===== config.mk =====
export PLATFORM = asap7
export DESIGN_NAME = dmem_bus_if
export DESIGN_NICKNAME = d
export VERILOG_FILES = /design/src/rtl/dmem_pkg.sv /design/src/rtl/dmem_lane_align.sv /design/src/rtl/dmem_bus_if.sv
export SDC_FILE = /design/constraint.sdc
export NUM_CORES = 1
export LEC_CHECK = 0
export BUFFER_PORTS_ARGS = -buffer_cell BUFx4_ASAP7_75t_R
export CAP_MARGIN = 25
export CORE_MARGIN = 1.5
export CORE_UTILIZATION = 53
export CORNER = BC
export CTS_BUF_LIST = BUFx4_ASAP7_75t_R BUFx8_ASAP7_75t_R BUFx16f_ASAP7_75t_R
export CTS_CLUSTER_SIZE = 20
export DETAILED_ROUTE_END_ITERATION = 8
export HOLD_SLACK_MARGIN = 10.0
export PLACE_DENSITY = 0.82
export SYNTH_ARGS = -nofsm -noshare
export SYNTH_HDL_FRONTEND = slang
export SYNTH_SLANG_ARGS = --single-unit
export TNS_END_PERCENT = 100

===== constraint.sdc =====
# times in ps, capacitances in fF
create_clock -name clk -period 220 [get_ports clk]
set_clock_uncertainty 10 [all_clocks]
set_input_delay 0 -clock clk [delete_from_list [all_inputs] [get_ports clk]]
set_output_delay 0 -clock clk [all_outputs]
set_load 1 [all_outputs]

===== src/rtl/dmem_pkg.sv =====
// Shared definitions for the data-memory bus interface: size encodings,
// FSM state encoding and the access legality check.
package dmem_pkg;

   localparam logic [1:0] SZ_B = 2'b00;
   localparam logic [1:0] SZ_H = 2'b01;
   localparam logic [1:0] SZ_W = 2'b10;
   localparam logic [1:0] SZ_D = 2'b11;

   typedef enum logic [1:0] {
      ST_IDLE   = 2'd0,
      ST_ACCESS = 2'd1,
      ST_RESP   = 2'd2
   } state_t;

   // Returns 1 when the access is misaligned for its size, or is a double
   // access on a 32-bit bus.
   function automatic logic dmem_bad_access(input logic [1:0] size,
                                            input logic [2:0] addr_lo,
                                            input logic       is_64);
      logic bad;
      bad = 1'b0;
      case (size)
         SZ_B:    bad = 1'b0;
         SZ_H:    bad = addr_lo[0];
         SZ_W:    bad = |addr_lo[1:0];
         SZ_D:    bad = ~is_64 | (|addr_lo[2:0]);
         default: bad = 1'b1;
      endcase
      return bad;
   endfunction

endpackage


===== src/rtl/dmem_lane_align.sv =====
// Byte-lane steering: load extract with sign/zero extension, and store
// data replication across all lanes of the bus.
module dmem_lane_align #(
   parameter int XLEN = 32
) (
   input  logic [1:0]                  i_st_size,
   input  logic [XLEN-1:0]             i_st_data,
   output logic [XLEN-1:0]             o_st_data,
   input  logic [1:0]                  i_ld_size,
   input  logic [$clog2(XLEN/8)-1:0]   i_ld_off,
   input  logic                        i_ld_unsigned,
   input  logic [XLEN-1:0]             i_ld_data,
   output logic [XLEN-1:0]             o_ld_data
);
   import dmem_pkg::*;

   logic [XLEN-1:0] w_shift;
   logic [XLEN-1:0] w_mask;
   logic            w_sign;

   // Store replication: the bus samples whichever lane the address selects.
   always_comb begin
      o_st_data = i_st_data;
      case (i_st_size)
         SZ_B:    o_st_data = {(XLEN/8){i_st_data[7:0]}};
         SZ_H:    o_st_data = {(XLEN/16){i_st_data[15:0]}};
         SZ_W:    o_st_data = {(XLEN/32){i_st_data[31:0]}};
         default: o_st_data = i_st_data;
      endcase
   end

   // Load extraction: shift the addressed lane down, then mask and extend.
   always_comb begin
      w_shift = i_ld_data >> {i_ld_off, 3'b000};
      w_mask  = {XLEN{1'b1}};
      w_sign  = 1'b0;
      case (i_ld_size)
         SZ_B: begin
            w_mask = XLEN'(8'hFF);
            w_sign = w_shift[7];
         end
         SZ_H: begin
            w_mask = XLEN'(16'hFFFF);
            w_sign = w_shift[15];
         end
         SZ_W: begin
            w_mask = XLEN'(32'hFFFF_FFFF);
            w_sign = w_shift[31];
         end
         default: begin
            w_mask = {XLEN{1'b1}};
            w_sign = 1'b0;
         end
      endcase
      o_ld_data = (w_shift & w_mask) |
                  ({XLEN{w_sign & ~i_ld_unsigned}} & ~w_mask);
   end

endmodule


===== src/rtl/dmem_bus_if.sv =====
// MEM-stage data bus interface: request latch, ACKD_n handshake with wait
// states and timeout, misalignment rejection and pipeline stall.
module dmem_bus_if #(
   parameter int XLEN    = 32,
   parameter int AW      = 32,
   parameter int TIMEOUT = 15
) (
   input  logic              clk,
   input  logic              rst,
   input  logic              req_valid,
   input  logic              req_write,
   input  logic [1:0]        req_size,
   input  logic              req_unsigned,
   input  logic [AW-1:0]     req_addr,
   input  logic [XLEN-1:0]   req_wdata,
   output logic              stall,
   output logic              resp_valid,
   output logic [XLEN-1:0]   resp_rdata,
   output logic              resp_err,
   output logic [AW-1:0]     DAD,
   output logic [XLEN-1:0]   ddt_o,
   output logic              ddt_oe,
   input  logic [XLEN-1:0]   ddt_i,
   output logic              MREQ,
   output logic              WRITE,
   output logic [1:0]        SIZE,
   input  logic              ACKD_n
);
   import dmem_pkg::*;

   localparam int LB = $clog2(XLEN/8);
   localparam int CW = (TIMEOUT < 2) ? 1 : $clog2(TIMEOUT + 1);

   state_t            r_state;
   state_t            w_next_state;
   logic [CW-1:0]     r_cnt;
   logic [LB-1:0]     r_addr_lo;
   logic [1:0]        r_size;
   logic              r_write;
   logic              r_unsigned;
   logic [AW-1:0]     r_dad;
   logic [XLEN-1:0]   r_ddt_o;
   logic              r_mreq;
   logic              r_bus_write;
   logic              r_ddt_oe;
   logic              r_resp_valid;
   logic              r_resp_err;
   logic [XLEN-1:0]   r_resp_rdata;

   logic              w_bad;
   logic              w_ack;
   logic              w_timeout;
   logic [XLEN-1:0]   w_st_data;
   logic [XLEN-1:0]   w_ld_data;

   assign w_bad = dmem_bad_access(req_size, req_addr[2:0], (XLEN == 64));

   dmem_lane_align #(.XLEN(XLEN)) u_align (
      .i_st_size     (req_size),
      .i_st_data     (req_wdata),
      .o_st_data     (w_st_data),
      .i_ld_size     (r_size),
      .i_ld_off      (r_addr_lo),
      .i_ld_unsigned (r_unsigned),
      .i_ld_data     (ddt_i),
      .o_ld_data     (w_ld_data)
   );

   // FSM state register.
   always_ff @(posedge clk or negedge rst) begin
      if (!rst) begin
         r_state <= ST_IDLE;
      end else begin
         r_state <= w_next_state;
      end
   end

   // Next-state logic; acknowledge wins over a coincident timeout.
   always_comb begin
      w_next_state = r_state;
      w_ack        = 1'b0;
      w_timeout    = 1'b0;
      case (r_state)
         ST_IDLE: begin
            if (req_valid) begin
               w_next_state = w_bad ? ST_RESP : ST_ACCESS;
            end else begin
               w_next_state = ST_IDLE;
            end
         end
         ST_ACCESS: begin
            w_ack     = ~ACKD_n;
            w_timeout = (TIMEOUT != 0) && (r_cnt == CW'(TIMEOUT - 1));
            if (w_ack || w_timeout) begin
               w_next_state = ST_RESP;
            end else begin
               w_next_state = ST_ACCESS;
            end
         end
         ST_RESP: w_next_state = ST_IDLE;
         default: w_next_state = ST_IDLE;
      endcase
   end

   // Request latch, bus outputs, wait counter and response registers.
   always_ff @(posedge clk or negedge rst) begin
      if (!rst) begin
         r_cnt        <= '0;
         r_addr_lo    <= '0;
         r_size       <= 2'b00;
         r_write      <= 1'b0;
         r_unsigned   <= 1'b0;
         r_dad        <= '0;
         r_ddt_o      <= '0;
         r_mreq       <= 1'b0;
         r_bus_write  <= 1'b0;
         r_ddt_oe     <= 1'b0;
         r_resp_valid <= 1'b0;
         r_resp_err   <= 1'b0;
         r_resp_rdata <= '0;
      end else begin
         r_resp_valid <= 1'b0;
         r_resp_err   <= 1'b0;
         case (r_state)
            ST_IDLE: begin
               if (req_valid) begin
                  r_addr_lo    <= req_addr[LB-1:0];
                  r_size       <= req_size;
                  r_write      <= req_write;
                  r_unsigned   <= req_unsigned;
                  r_dad        <= {req_addr[AW-1:LB], {LB{1'b0}}};
                  r_ddt_o      <= req_write ? w_st_data : '0;
                  r_cnt        <= '0;
                  r_resp_rdata <= '0;
                  if (w_bad) begin
                     r_resp_valid <= 1'b1;
                     r_resp_err   <= 1'b1;
                  end else begin
                     r_mreq      <= 1'b1;
                     r_bus_write <= req_write;
                     r_ddt_oe    <= req_write;
                  end
               end
            end
            ST_ACCESS: begin
               if (w_ack || w_timeout) begin
                  r_mreq       <= 1'b0;
                  r_bus_write  <= 1'b0;
                  r_ddt_oe     <= 1'b0;
                  r_resp_valid <= 1'b1;
                  r_resp_err   <= ~w_ack;
                  r_resp_rdata <= (w_ack && !r_write) ? w_ld_data : '0;
               end else if (TIMEOUT != 0) begin
                  r_cnt <= r_cnt + CW'(1);
               end
            end
            ST_RESP: begin
               r_resp_rdata <= '0;
            end
            default: begin
               r_mreq      <= 1'b0;
               r_bus_write <= 1'b0;
               r_ddt_oe    <= 1'b0;
            end
         endcase
      end
   end

   assign stall      = req_valid & ~r_resp_valid;
   assign resp_valid = r_resp_valid;
   assign resp_err   = r_resp_err;
   assign resp_rdata = r_resp_rdata;
   assign DAD        = r_dad;
   assign ddt_o      = r_ddt_o;
   assign ddt_oe     = r_ddt_oe;
   assign MREQ       = r_mreq;
   assign WRITE      = r_bus_write;
   assign SIZE       = r_size;

endmodule


After elaboration in Yosys (flattened, before gate mapping)
Index checks and enable logic that the tools add are counted.

Add/sub/neg operators: 1. Equality and inequality tests: 12. Shifts and indexed selects: 1. Multiplexer cells: 31. Bitwise gates (word level): 11. Reduce and logical (&&, ||, !) cells: 14.

Operators with widths (count): 2-to-1 mux 32 bit (4); case mux 32 bit (2 select lines) (2); case mux 32 bit (3 select lines) (1); bitwise AND 32 bit (2); inverter 32 bit (1); bitwise OR 32 bit (1); right shift 32 x 5 -> 32 bit (1); 2-to-1 mux 1 bit (11); case mux 1 bit (3 select lines) (3); == test 2 bit, second input constant (4); 2-to-1 mux 4 bit (2); != test 2 bit, second input constant (4); case mux 4 bit (2 select lines) (1); == test 2 x 1 -> 1 bit, second input constant (3); logical NOT 2 bit (3); 2-to-1 mux 2 bit (3); AND reduction 3 bit (2); inverter 1 bit (5); adder 4 x 1 -> 4 bit, second input constant (1); == test 4 bit, second input constant (1); case mux 1 bit (2 select lines) (2); case mux 1 bit (4 select lines) (1); case mux 2 bit (2 select lines) (1); AND reduction 4 bit (1); 8 further kinds (10).

Register bits: 110. Bits of input ports: 104. Output and inout bits: 104. Word-level logic and storage cells: 83.

Longest topological paths before layout
Gate-level depths: netlist of the first run.

Word-level depth: 8. Depth in mapped cells: 7. Gate-level depth less buffers: 5.

By module
Synthesis of the first run repeated with hierarchy kept, for this count alone.

Cells, all modules: 636. Area, all modules: 86.284 µm².

By module, submodules not included: dmem_bus_if (times used 1, cells each 427, area an instance 66.776 µm², sequential area each 41.320 µm²); dmem_lane_align (times used 1, cells each 209, area an instance 19.508 µm², sequential area each 0.000 µm²).

Least setup slack after synthesis of the first run
Ideal clock, no wire load.

Path kind: register to register. From: register r_addr_lo[0]. To: register r_resp_rdata[21], in the netlist resp_rdata[21]. Library setup time: 5.8 ps. Arrival time: 179.2 ps. Data required time: 204.2 ps. Path slack: 25.0 ps. Cell stages (with the launch flop): 8. Path through: DFFASRHQNx1 -> BUFx6f -> AND2x4 -> AO21x1 -> AO221x1 -> OA211x2 -> BUFx6f -> AO221x1.

Longest elaborated chain between the ends: 8. Elaborated cells between the ends (all ways): 9. Those cells by class: shift (1); mux (4); bitwise (4).

Ends and longest elaborated chain: from (decl) (line dmem_bus_if.sv:37) `logic [LB-1:0] r_addr_lo;`; from (signal assigned) (line dmem_bus_if.sv:127) `r_addr_lo <= req_addr[LB-1:0];`; right shift 32 x 5 -> 32 bit (*) (line dmem_lane_align.sv:34) `w_shift = i_ld_data >> {i_ld_off, 3'b000};`; case mux 1 bit (3 select lines) (line dmem_lane_align.sv:37) `case (i_ld_size)`; bitwise AND 1 bit (line dmem_lane_align.sv:56) `({XLEN{w_sign & ~i_ld_unsigned}} & ~w_mask);`; bitwise AND 32 bit (line dmem_lane_align.sv:56); bitwise OR 32 bit (*) (line dmem_lane_align.sv:55) `o_ld_data = (w_shift & w_mask) |`; 2-to-1 mux 32 bit (*) (line dmem_bus_if.sv:152) `r_resp_rdata <= (w_ack && !r_write) ? w_ld_data : '0;`; 2-to-1 mux 32 bit (*) (line dmem_bus_if.sv:146) `if (w_ack || w_timeout) begin`; case mux 32 bit (3 select lines) (*) (line dmem_bus_if.sv:124) `case (r_state)`; to (signal assigned) (line dmem_bus_if.sv:152); to (decl) (line dmem_bus_if.sv:48) `logic [XLEN-1:0] r_resp_rdata;`.

Mark *: on every way between the ends. The rest lies on a longest branch, timed or not. The select of a mux whose other input is x is not followed. A chain may end at the register's enable or synchronous reset.

Worst setup path after layout of the first run
From: register r_state[0]. To: register r_dad[22], in the netlist DAD[22].

Longest elaborated chain between the ends: 2.

Ends and longest elaborated chain: from (decl) (line dmem_bus_if.sv:34) `state_t r_state;`; from (signal assigned) (line dmem_bus_if.sv:74) `r_state <= w_next_state;`; logical NOT 2 bit (line dmem_bus_if.sv:124); AND reduction 2 bit (no line); to (signal assigned) (line dmem_bus_if.sv:131) `r_dad <= {req_addr[AW-1:LB], {LB{1'b0}}};`; to (decl) (line dmem_bus_if.sv:41) `logic [AW-1:0] r_dad;`.

Every way passes these cells.

==> results.json, run 1 <==
{
  "setup_violations": 30,
  "die_w_um": 15.5,
  "die_h_um": 15.5,
  "final_antenna_net_count": 0,
  "power_density_nw_per_um2": 20200,
  "tightest_slew_ps": 202,
  "wirelength_um": 3600,
  "r2r_cells": 7,
  "yosys_warnings": 1,
  "cts_tree": "done",
  "start_util_pct": 54.6,
  "synth-seq-area-share_pct": 49.9,
  "max-cap-violations": 0,
  "worstReg2RegStart": "r_state[0]",
  "core_area_sq_um": 152,
  "synth.most_common_cell": "AO21x1",
  "status": "finished, violations left",
  "m3_length_um": 1910,
  "cp_max_fo": 47,
  "root_buffer": "BUFx4",
  "worstHoldPathType": "in -> reg",
  "via_per_inst": 7.15,
  "drtPass1Iterations": 4,
  "synth_common_cells": "AO21x1 (122), INVx1 (111), DFFASRHQNx1 (109)",
  "io_pins": 208,
  "path_class": "reg -> reg",
  "antenna_cells": 0,
  "end_kind": "flop",
  "synthFlopType": "DFFASRHQNx1",
  "cts.sink_count": 109,
  "globalplace.congestion": 0.585,
  "wl_m4_um": 544,
  "rows": 45,
  "cpMaxStageDelayCell": "DFFASRHQNx1",
  "drc": 0,
  "slowest_delay_ps": 50,
  "relSlewSlack_pct": 36.8,
  "avgSynthCellArea_sq_um": 0.137,
  "htree_levels": 3,
  "synth-seq-cells": 109,
  "crit_cells": 7,
  "vdd_drop_max_mv": 7.51,
  "cp_num_buf_inv": 4,
  "netlist_area_sq_um": 82.8,
  "synthTopCellsByArea": "DFFASRHQNx1 (50%), AO21x1 (13%), AND2x2 (8.5%)",
  "die_area_sq_um": 240,
  "hold_viol": 0,
  "area_delta_synth_final_pct": 69.6,
  "synthCells": 603,
  "timing.final.crit_share_pct": 104,
  "min_period_ps": 228,
  "violations": "negative setup slack",
  "cpMostUsedCell": "BUFx2",
  "dpl.hpwl_um": 1690,
  "yosysTopAreaCell": "DFFASRHQNx1",
  "nNetsFinal": 1406,
  "drv_slew": 0,
  "wl_m2_um": 868,
  "start_kind": "flop",
  "rrSetupSlack_ps": -8,
  "drtIter0Drc": 286,
  "clkTransAtPathRegs_ps": 26,
  "insertion_delay_ps": 52,
  "vias": 9982,
  "routedWlPerCell_um": 2.58,
  "endpoint": "DAD[22]",
  "crit_arrival_ps": 257,
  "finalPower_mw": 2.84,
  "grt_pass1_wl_um": 4130,
  "fmax_mhz": 4390,
  "synth_top_area_share_pct": 49.9,
  "synth-async-reset-ratio_pct": 100,
  "p_leak_nw": 75.5,
  "crit_required_ps": 249,
  "hp-start": "ddt_i[13]",
  "startpoint": "r_state[0]",
  "cts_buffers": 9,
  "clk_path_buf_depth": 2,
  "crit_chain": "BUFx3, AND3x2, BUFx10, AND2x2, BUFx2, AO21x1, BUFx2",
  "grt_max_degree": 67,
  "ys_types": 28,
  "reg2reg_to": "DAD[22]",
  "fin_util_pct": 92.6,
  "setup_ws_ps": -7.87,
  "track_usage_pct": 13.3,
  "grt_overflow": 0,
  "grt_pass1_vias": 7596,
  "crit_family": "buffers and inverters",
  "drive_gt1_share_pct": 58.8,
  "port-buffer-count": 205
}
==> cells by family (layout without fill, tap and decap cells) <==
kind of cell,after synthesis,count (layout),synth area share (%)
flip-flops,109,109,49.9
AO/OA/AOI/OAI,212,212,26.6
buffers and inverters,153,748,9.73
other,2,111,0.106
AND/OR/NAND/NOR,127,127,13.6
==> layout by cell type, fill, tap and decap left out, drive strengths merged, types with 17 or more instances in the layout <==
cell	instances
AND2	81
TIEHI	109
AO221	26
INV	120
OA21	27
AO22	17
DFFASRHQN	109
AND3	23
AO21	122
BUF	628
==> repair_timing <==
item	in CTS	in global routing
hold endpoints to repair	218	62
hold buffers	205	193
setup endpoints to repair	0	27
setup buffers	0	0
resized for setup	0	4
==> power by group <==
group          internal [mW]  switching (mW)  leakage (nW)
clock network          0.120           0.279          1.13
registers              0.815          0.0878          11.8
logic                  0.869           0.666          62.5
==> worst reg2reg max path, delay by kind of cell (launching register included) <==
family	cells	stage delay (ps)
and+or+nand+nor	2	71
AOI/OAI and AO/OA	1	12
buffers and inverters	4	72
DFF	1	50
==> through the flow <==
step | std cells | TNS [ps] | area, sq um | setup WS [ps] | hold WS [ps]
3_5_place_dp | 983 | 0 | 110 | 15.7 | 8.33
5_1_grt | 1397 | -44.0 | 140 | -5.13 | 10.1
3_3_place_gp | 983 | 0 | 110 | 19.6 | 7.61
4_1_cts | 1204 | 0 | 126 | 5.85 | -27.7
6_report | 1397 | -83.7 | 140 | -7.87 | 10.1
2_1_floorplan | 712 | 0 | 87.5 | 25.0 | -26.9
==> how the worst min path moves through the flow <==
stage                           to  slack, ps  cells after the start
detailed placement        r_cnt[2]          8                      1
global placement          r_cnt[0]          8                      1
floorplan                  DAD[10]        -27                      0
finish              resp_rdata[13]         10                      6
CTS                      ddt_o[29]        -28                      3
global route        resp_rdata[13]         10                      6
==> area by class of cell <==
cell class	instances	area [sq um]
repair buffers	619	51.7
flip-flops and latches	109	41.3
multi-input cells	339	33.4
fillers	397	11.2
inverters	113	4.97
tie cells	111	4.86
well taps	90	2.62
clock buffers	9	0.919
clock inverters	7	0.598
==> registers in the layout, summed over array words and instances (netlist names), 2 cells and up <==
signal,cells
resp_rdata,32
ddt_o,32
DAD,30
SIZE,2
r_cnt,4
r_addr_lo,2
==> routing by layer <==
layer | share of wire [%] | GRT usage [%] | vias to the layer above
M7 | 0 | 0 | -
M6 | 0 | 0 | 2
M5 | 7.6 | 5.54 | 2
M4 | 15 | 4.46 | 249
M3 | 53 | 28.1 | 1457
M2 | 24 | 26.6 | 4989
M1 | - | - | 3283
Power figures use the tool's default switching activity.
==> inputs of run 2 (changes only) <==
--- a/config.mk
+++ b/config.mk
@@ -7,14 +7,17 @@
 export LEC_CHECK = 0
 export BUFFER_PORTS_ARGS = -buffer_cell BUFx4_ASAP7_75t_R
 export CAP_MARGIN = 25
+export CELL_PAD_IN_SITES_DETAIL_PLACEMENT = 1
+export CELL_PAD_IN_SITES_GLOBAL_PLACEMENT = 2
 export CORE_MARGIN = 1.5
-export CORE_UTILIZATION = 53
+export CORE_UTILIZATION = 33
 export CORNER = BC
 export CTS_BUF_LIST = BUFx4_ASAP7_75t_R BUFx8_ASAP7_75t_R BUFx16f_ASAP7_75t_R
+export CTS_CLUSTER_DIAMETER = 30
 export CTS_CLUSTER_SIZE = 20
 export DETAILED_ROUTE_END_ITERATION = 8
 export HOLD_SLACK_MARGIN = 10.0
-export PLACE_DENSITY = 0.82
+export PLACE_DENSITY = 0.81
 export SYNTH_ARGS = -nofsm -noshare
 export SYNTH_HDL_FRONTEND = slang
 export SYNTH_SLANG_ARGS = --single-unit
==> results.json, run 2 (synthesis results as in run 1) <==
{
  "track_usage_pct": 9.16,
  "crit_cells": 6,
  "reg2reg_to": "DAD[27]",
  "final_common_cell": "BUFx2",
  "cpMaxStageDelayCell": "DFFASRHQNx1",
  "drv_slew": 0,
  "endpoint": "DAD[27]",
  "cp_num_buf_inv": 3,
  "crit_chain": "BUFx3, AND2x2, NAND2x1, BUFx24, AO21x1, BUFx2",
  "slowest_delay_ps": 46,
  "cts_tree": "done",
  "wl_m2_um": 1060,
  "start_kind": "flop",
  "start_util_pct": 33.4,
  "drtPass1Iterations": 5,
  "multi_input_area_sq_um": 33.3,
  "mostFrequentLayoutCells": "BUFx2 (404), BUFx4 (215), AO21x1 (122), INVx1 (111)",
  "area_delta_synth_final_pct": 71.6,
  "via_per_inst": 6.16,
  "crit_required_ps": 248,
  "vdd_drop_max_mv": 7.24,
  "crit_arrival_ps": 245,
  "startpoint": "resp_valid",
  "relSlewSlack_pct": 38.9,
  "p_leak_nw": 76.5,
  "hold_viol": 0,
  "grt_pass1_vias": 7438,
  "root_buffer": "BUFx4",
  "m3_length_um": 1740,
  "setup_violations": 0,
  "wirelength_um": 3250,
  "globalplace.congestion": 0.537,
  "cts_buffers": 9,
  "min_period_ps": 217,
  "rows": 58,
  "cp_max_fo": 66,
  "path_class": "reg -> reg",
  "dpl.hpwl_um": 1840,
  "die_area_sq_um": 355,
  "die_w_um": 18.8,
  "n_fill_cell": 2010,
  "nNetsFinal": 1414,
  "drtIter0Drc": 152,
  "clk_path_buf_depth": 2,
  "r2r_cells": 6,
  "antenna_cells": 0,
  "grt_pass1_wl_um": 4190,
  "vias": 8816,
  "tightest_slew_ps": 196,
  "power_density_nw_per_um2": 19600,
  "insertion_delay_ps": 50,
  "core_area_sq_um": 248,
  "status": "completed",
  "worstReg2RegStart": "resp_valid",
  "wl_m4_um": 312,
  "htree_levels": 3,
  "port-buffer-count": 205,
  "layout.cells.non_filler": 1431,
  "die_h_um": 18.8,
  "drc": 0,
  "fin_util_pct": 57.3,
  "max-cap-violations": 0,
  "crit_family": "buffers and inverters",
  "dp.cells": 1011,
  "grt_max_degree": 67,
  "worstHoldPathType": "in -> reg",
  "routedWlPerCell_um": 2.27,
  "place_area_sq_um": 111,
  "fmax_mhz": 4600,
  "end_kind": "flop",
  "io_pins": 208,
  "drive_gt1_share_pct": 59.0,
  "regArea_sq_um": 41.3,
  "final_area_sq_um": 142,
  "final_antenna_net_count": 0,
  "grt_overflow": 0,
  "cts.sink_count": 109,
  "rrSetupSlack_ps": 3,
  "timing.final.crit_share_pct": 98.8,
  "clkTransAtPathRegs_ps": 24
}
run 2: cell count changes in the layout (fill, tap and decap cells not counted), moves of 2 or more:
| cell | delta |
|---|---|
| BUFx2 | +6 |
| BUFx3 | +2 |
| INVx3 | -2 |
| INVx4 | +2 |
| INVx5 | -2 |
run 2: area by class of cell:
| type | count | share of cell area, % |
|---|---|---|
| multi-input combinational | 339 | 23.4 |
| timing repair buffer | 627 | 37.0 |
| tie | 111 | 3.42 |
| clock inverter | 5 | 0.298 |
| tap | 116 | 2.38 |
| clock buffer | 11 | 0.842 |
| sequential | 109 | 29.1 |
| inverter | 113 | 3.50 |
run 2: repair_timing:
| item | in CTS | in global routing |
|---|---|---|
| endpoints found under the hold margin | 218 | 61 |
| setup buffers | 0 | 0 |
| setup endpoints to repair | 0 | 8 |
| gates resized for setup | 0 | 1 |
| hold buffers | 210 | 194 |
run 2: where the power goes:
| group | total [mW] | internal, mW | switching [mW] |
|---|---|---|---|
| Clock | 0.411 | 0.144 | 0.267 |
| Combinational | 1.49 | 0.874 | 0.617 |
| Sequential | 0.884 | 0.815 | 0.0690 |
run 2: metrics by stage:
stage,worst slack [ps],hold slack [ps],setup TNS (ps),total power [mW]
after floorplan,25.0,-26.9,0,1.57
after global placement,17.8,9.89,0,2.05
after detailed placement,15.4,9.84,0,2.06
after CTS,9.12,-28.0,0,2.63
after global routing,-1.65,9.59,-7.45,2.88
final,2.72,12.6,0,2.79
run 2: worst min-delay path, delay by kind of cell:
kind | cells | cell delay (ps)
buffers and inverters | 4 | 54
AO/OA/AOI/OAI | 2 | 32
run 2: worst min path at each step:
stage | from | endpoint | slack, ps | cells past startpoint
final | req_wdata[29] | ddt_o[29] | 13 | 6
after global routing | req_wdata[29] | ddt_o[29] | 10 | 6
after CTS | req_wdata[26] | ddt_o[26] | -28 | 3
after detailed placement | rst | DAD[11] | 10 | 1
after global placement | rst | DAD[11] | 10 | 1
after floorplan | rst | DAD[10] | -27 | 0
run 2: routing by layer:
layer	track usage (%)	share of wire [%]
M2	19.1	33
M5	2.75	4.1
M3	19.1	53
M7	0	0.092
M4	3.76	9.6
M6	0	0.062
==> inputs of run 3 (changes only) <==
--- a/config.mk
+++ b/config.mk
@@ -10,14 +10,14 @@
 export CELL_PAD_IN_SITES_DETAIL_PLACEMENT = 1
 export CELL_PAD_IN_SITES_GLOBAL_PLACEMENT = 2
 export CORE_MARGIN = 1.5
-export CORE_UTILIZATION = 33
+export CORE_UTILIZATION = 31
 export CORNER = BC
 export CTS_BUF_LIST = BUFx4_ASAP7_75t_R BUFx8_ASAP7_75t_R BUFx16f_ASAP7_75t_R
 export CTS_CLUSTER_DIAMETER = 30
 export CTS_CLUSTER_SIZE = 20
 export DETAILED_ROUTE_END_ITERATION = 8
 export HOLD_SLACK_MARGIN = 10.0
-export PLACE_DENSITY = 0.81
+export PLACE_DENSITY = 0.77
 export SYNTH_ARGS = -nofsm -noshare
 export SYNTH_HDL_FRONTEND = slang
 export SYNTH_SLANG_ARGS = --single-unit
==> results.json, run 3 (synthesis results as in run 1) <==
{
  "timing.final.crit_share_pct": 97.6,
  "path_class": "reg -> reg",
  "fin_util_pct": 53.9,
  "power_density_nw_per_um2": 19200,
  "final_common_cell": "BUFx2",
  "vdd_drop_max_mv": 9.28,
  "final_antenna_net_count": 0,
  "reg2reg_to": "DAD[5]",
  "clk_path_buf_depth": 2,
  "tightest_slew_ps": 219,
  "start_kind": "flop",
  "grt_pass1_wl_um": 4070,
  "clkTransAtPathRegs_ps": 23,
  "max-cap-violations": 0,
  "r2r_cells": 7,
  "routedWlPerCell_um": 2.20,
  "drv_slew": 0,
  "die_area_sq_um": 374,
  "setup_violations": 0,
  "drtPass1Iterations": 4,
  "rrSetupSlack_ps": 5,
  "worstHoldPathType": "in -> reg",
  "grt_max_degree": 56,
  "cts_buffers": 9,
  "drtIter0Drc": 222,
  "crit_required_ps": 249,
  "grt_overflow": 0,
  "port-buffer-count": 205,
  "htree_levels": 3,
  "startpoint": "r_state[0]",
  "p_leak_nw": 76.3,
  "hp-start": "ddt_i[17]",
  "final.setup.tns_ps": 0,
  "die_w_um": 19.3,
  "finalPower_mw": 2.74,
  "area_delta_synth_final_pct": 72.0,
  "io_pins": 208,
  "drive_gt1_share_pct": 59.2,
  "cts.sink_count": 109,
  "worstReg2RegStart": "r_state[0]",
  "cts_tree": "done",
  "cp_max_fo": 40,
  "hold_viol": 0,
  "vias": 8771,
  "endpoint": "DAD[5]",
  "nNetsFinal": 1419,
  "antenna_cells": 0,
  "mostFrequentLayoutCells": "BUFx2 (405), BUFx4 (215), AO21x1 (122), INVx1 (111)",
  "track_usage_pct": 8.65,
  "grt_pass1_vias": 7616,
  "globalplace.congestion": 0.557,
  "die_h_um": 19.3,
  "wirelength_um": 3170,
  "fmax_mhz": 4660,
  "start_util_pct": 31.3,
  "end_kind": "flop",
  "dpl.hpwl_um": 1870,
  "min_period_ps": 215,
  "crit_arrival_ps": 244,
  "rows": 60,
  "via_per_inst": 6.09,
  "insertion_delay_ps": 51,
  "drc": 0,
  "status": "completed",
  "root_buffer": "BUFx4",
  "core_area_sq_um": 264,
  "relSlewSlack_pct": 31.7
}
run 3: cell count changes in the layout (fill, tap and decap cells not counted), sizes merged:
cell,previous run,this run
INV,118,117
BUF,638,644
run 3: layout make-up:
type	count	area (sq um)
clock buffers	12	1.37
fillers	2044	122
well taps	120	3.50
flip-flops and latches	109	41.3
repair buffers	632	52.7
inverters	113	4.97
multi-input cells	339	33.3
tie cells	111	4.86
clock inverters	4	0.379
run 3: worst min path at each step:
stage,to,slack (ps),cells after the start
6_report,resp_rdata[17],10,6
5_1_grt,DAD[24],10,7
4_1_cts,ddt_o[26],-29,3
3_5_place_dp,r_unsigned,11,2
3_3_place_gp,r_unsigned,11,2
2_1_floorplan,DAD[10],-27,0
run 3: metal layers:
| layer | GRT usage (%) | up-vias | wire length [um] |
|---|---|---|---|
| M7 | 0 | - | 0 |
| M6 | 0 | 0 | 0 |
| M5 | 3.25 | 0 | 187 |
| M4 | 3.32 | 164 | 317 |
| M3 | 17.8 | 581 | 1600 |
| M2 | 17.9 | 4717 | 1060 |
| M1 | - | 3309 | - |
run 3: where the power goes:
group / internal, mW / switching [mW]
clock: 0.164 / 0.267
sequential: 0.815 / 0.0741
combinational: 0.827 / 0.589
run 3: metrics by stage:
| step | hold slack (ps) | setup slack [ps] | instance area (sq um) | std cells |
|---|---|---|---|---|
| after floorplan | -26.9 | 25.0 | 87.5 | 712 |
| after global placement | 10.8 | 16.5 | 111 | 1018 |
| after detailed placement | 10.9 | 13.5 | 111 | 1018 |
| after CTS | -29.1 | 2.69 | 128 | 1243 |
| after global routing | 9.82 | -0.971 | 142 | 1440 |
| final | 9.80 | 5.25 | 142 | 1440 |
run 3: worst max-delay path: stages, from the launching register on:
cell         delay, ps
DFFASRHQNx1         46
BUFx3               19
AND3x2              29
BUFx6f              23
AND2x2              23
BUFx2               13
AO21x1              11
BUFx2               14
run 3: repair_timing:
item | CTS | global route
endpoints found under the setup margin | 0 | 21
gates resized for setup | 0 | 1
endpoints found under the hold margin | 218 | 84
setup buffers | 0 | 1
hold buffers | 209 | 196
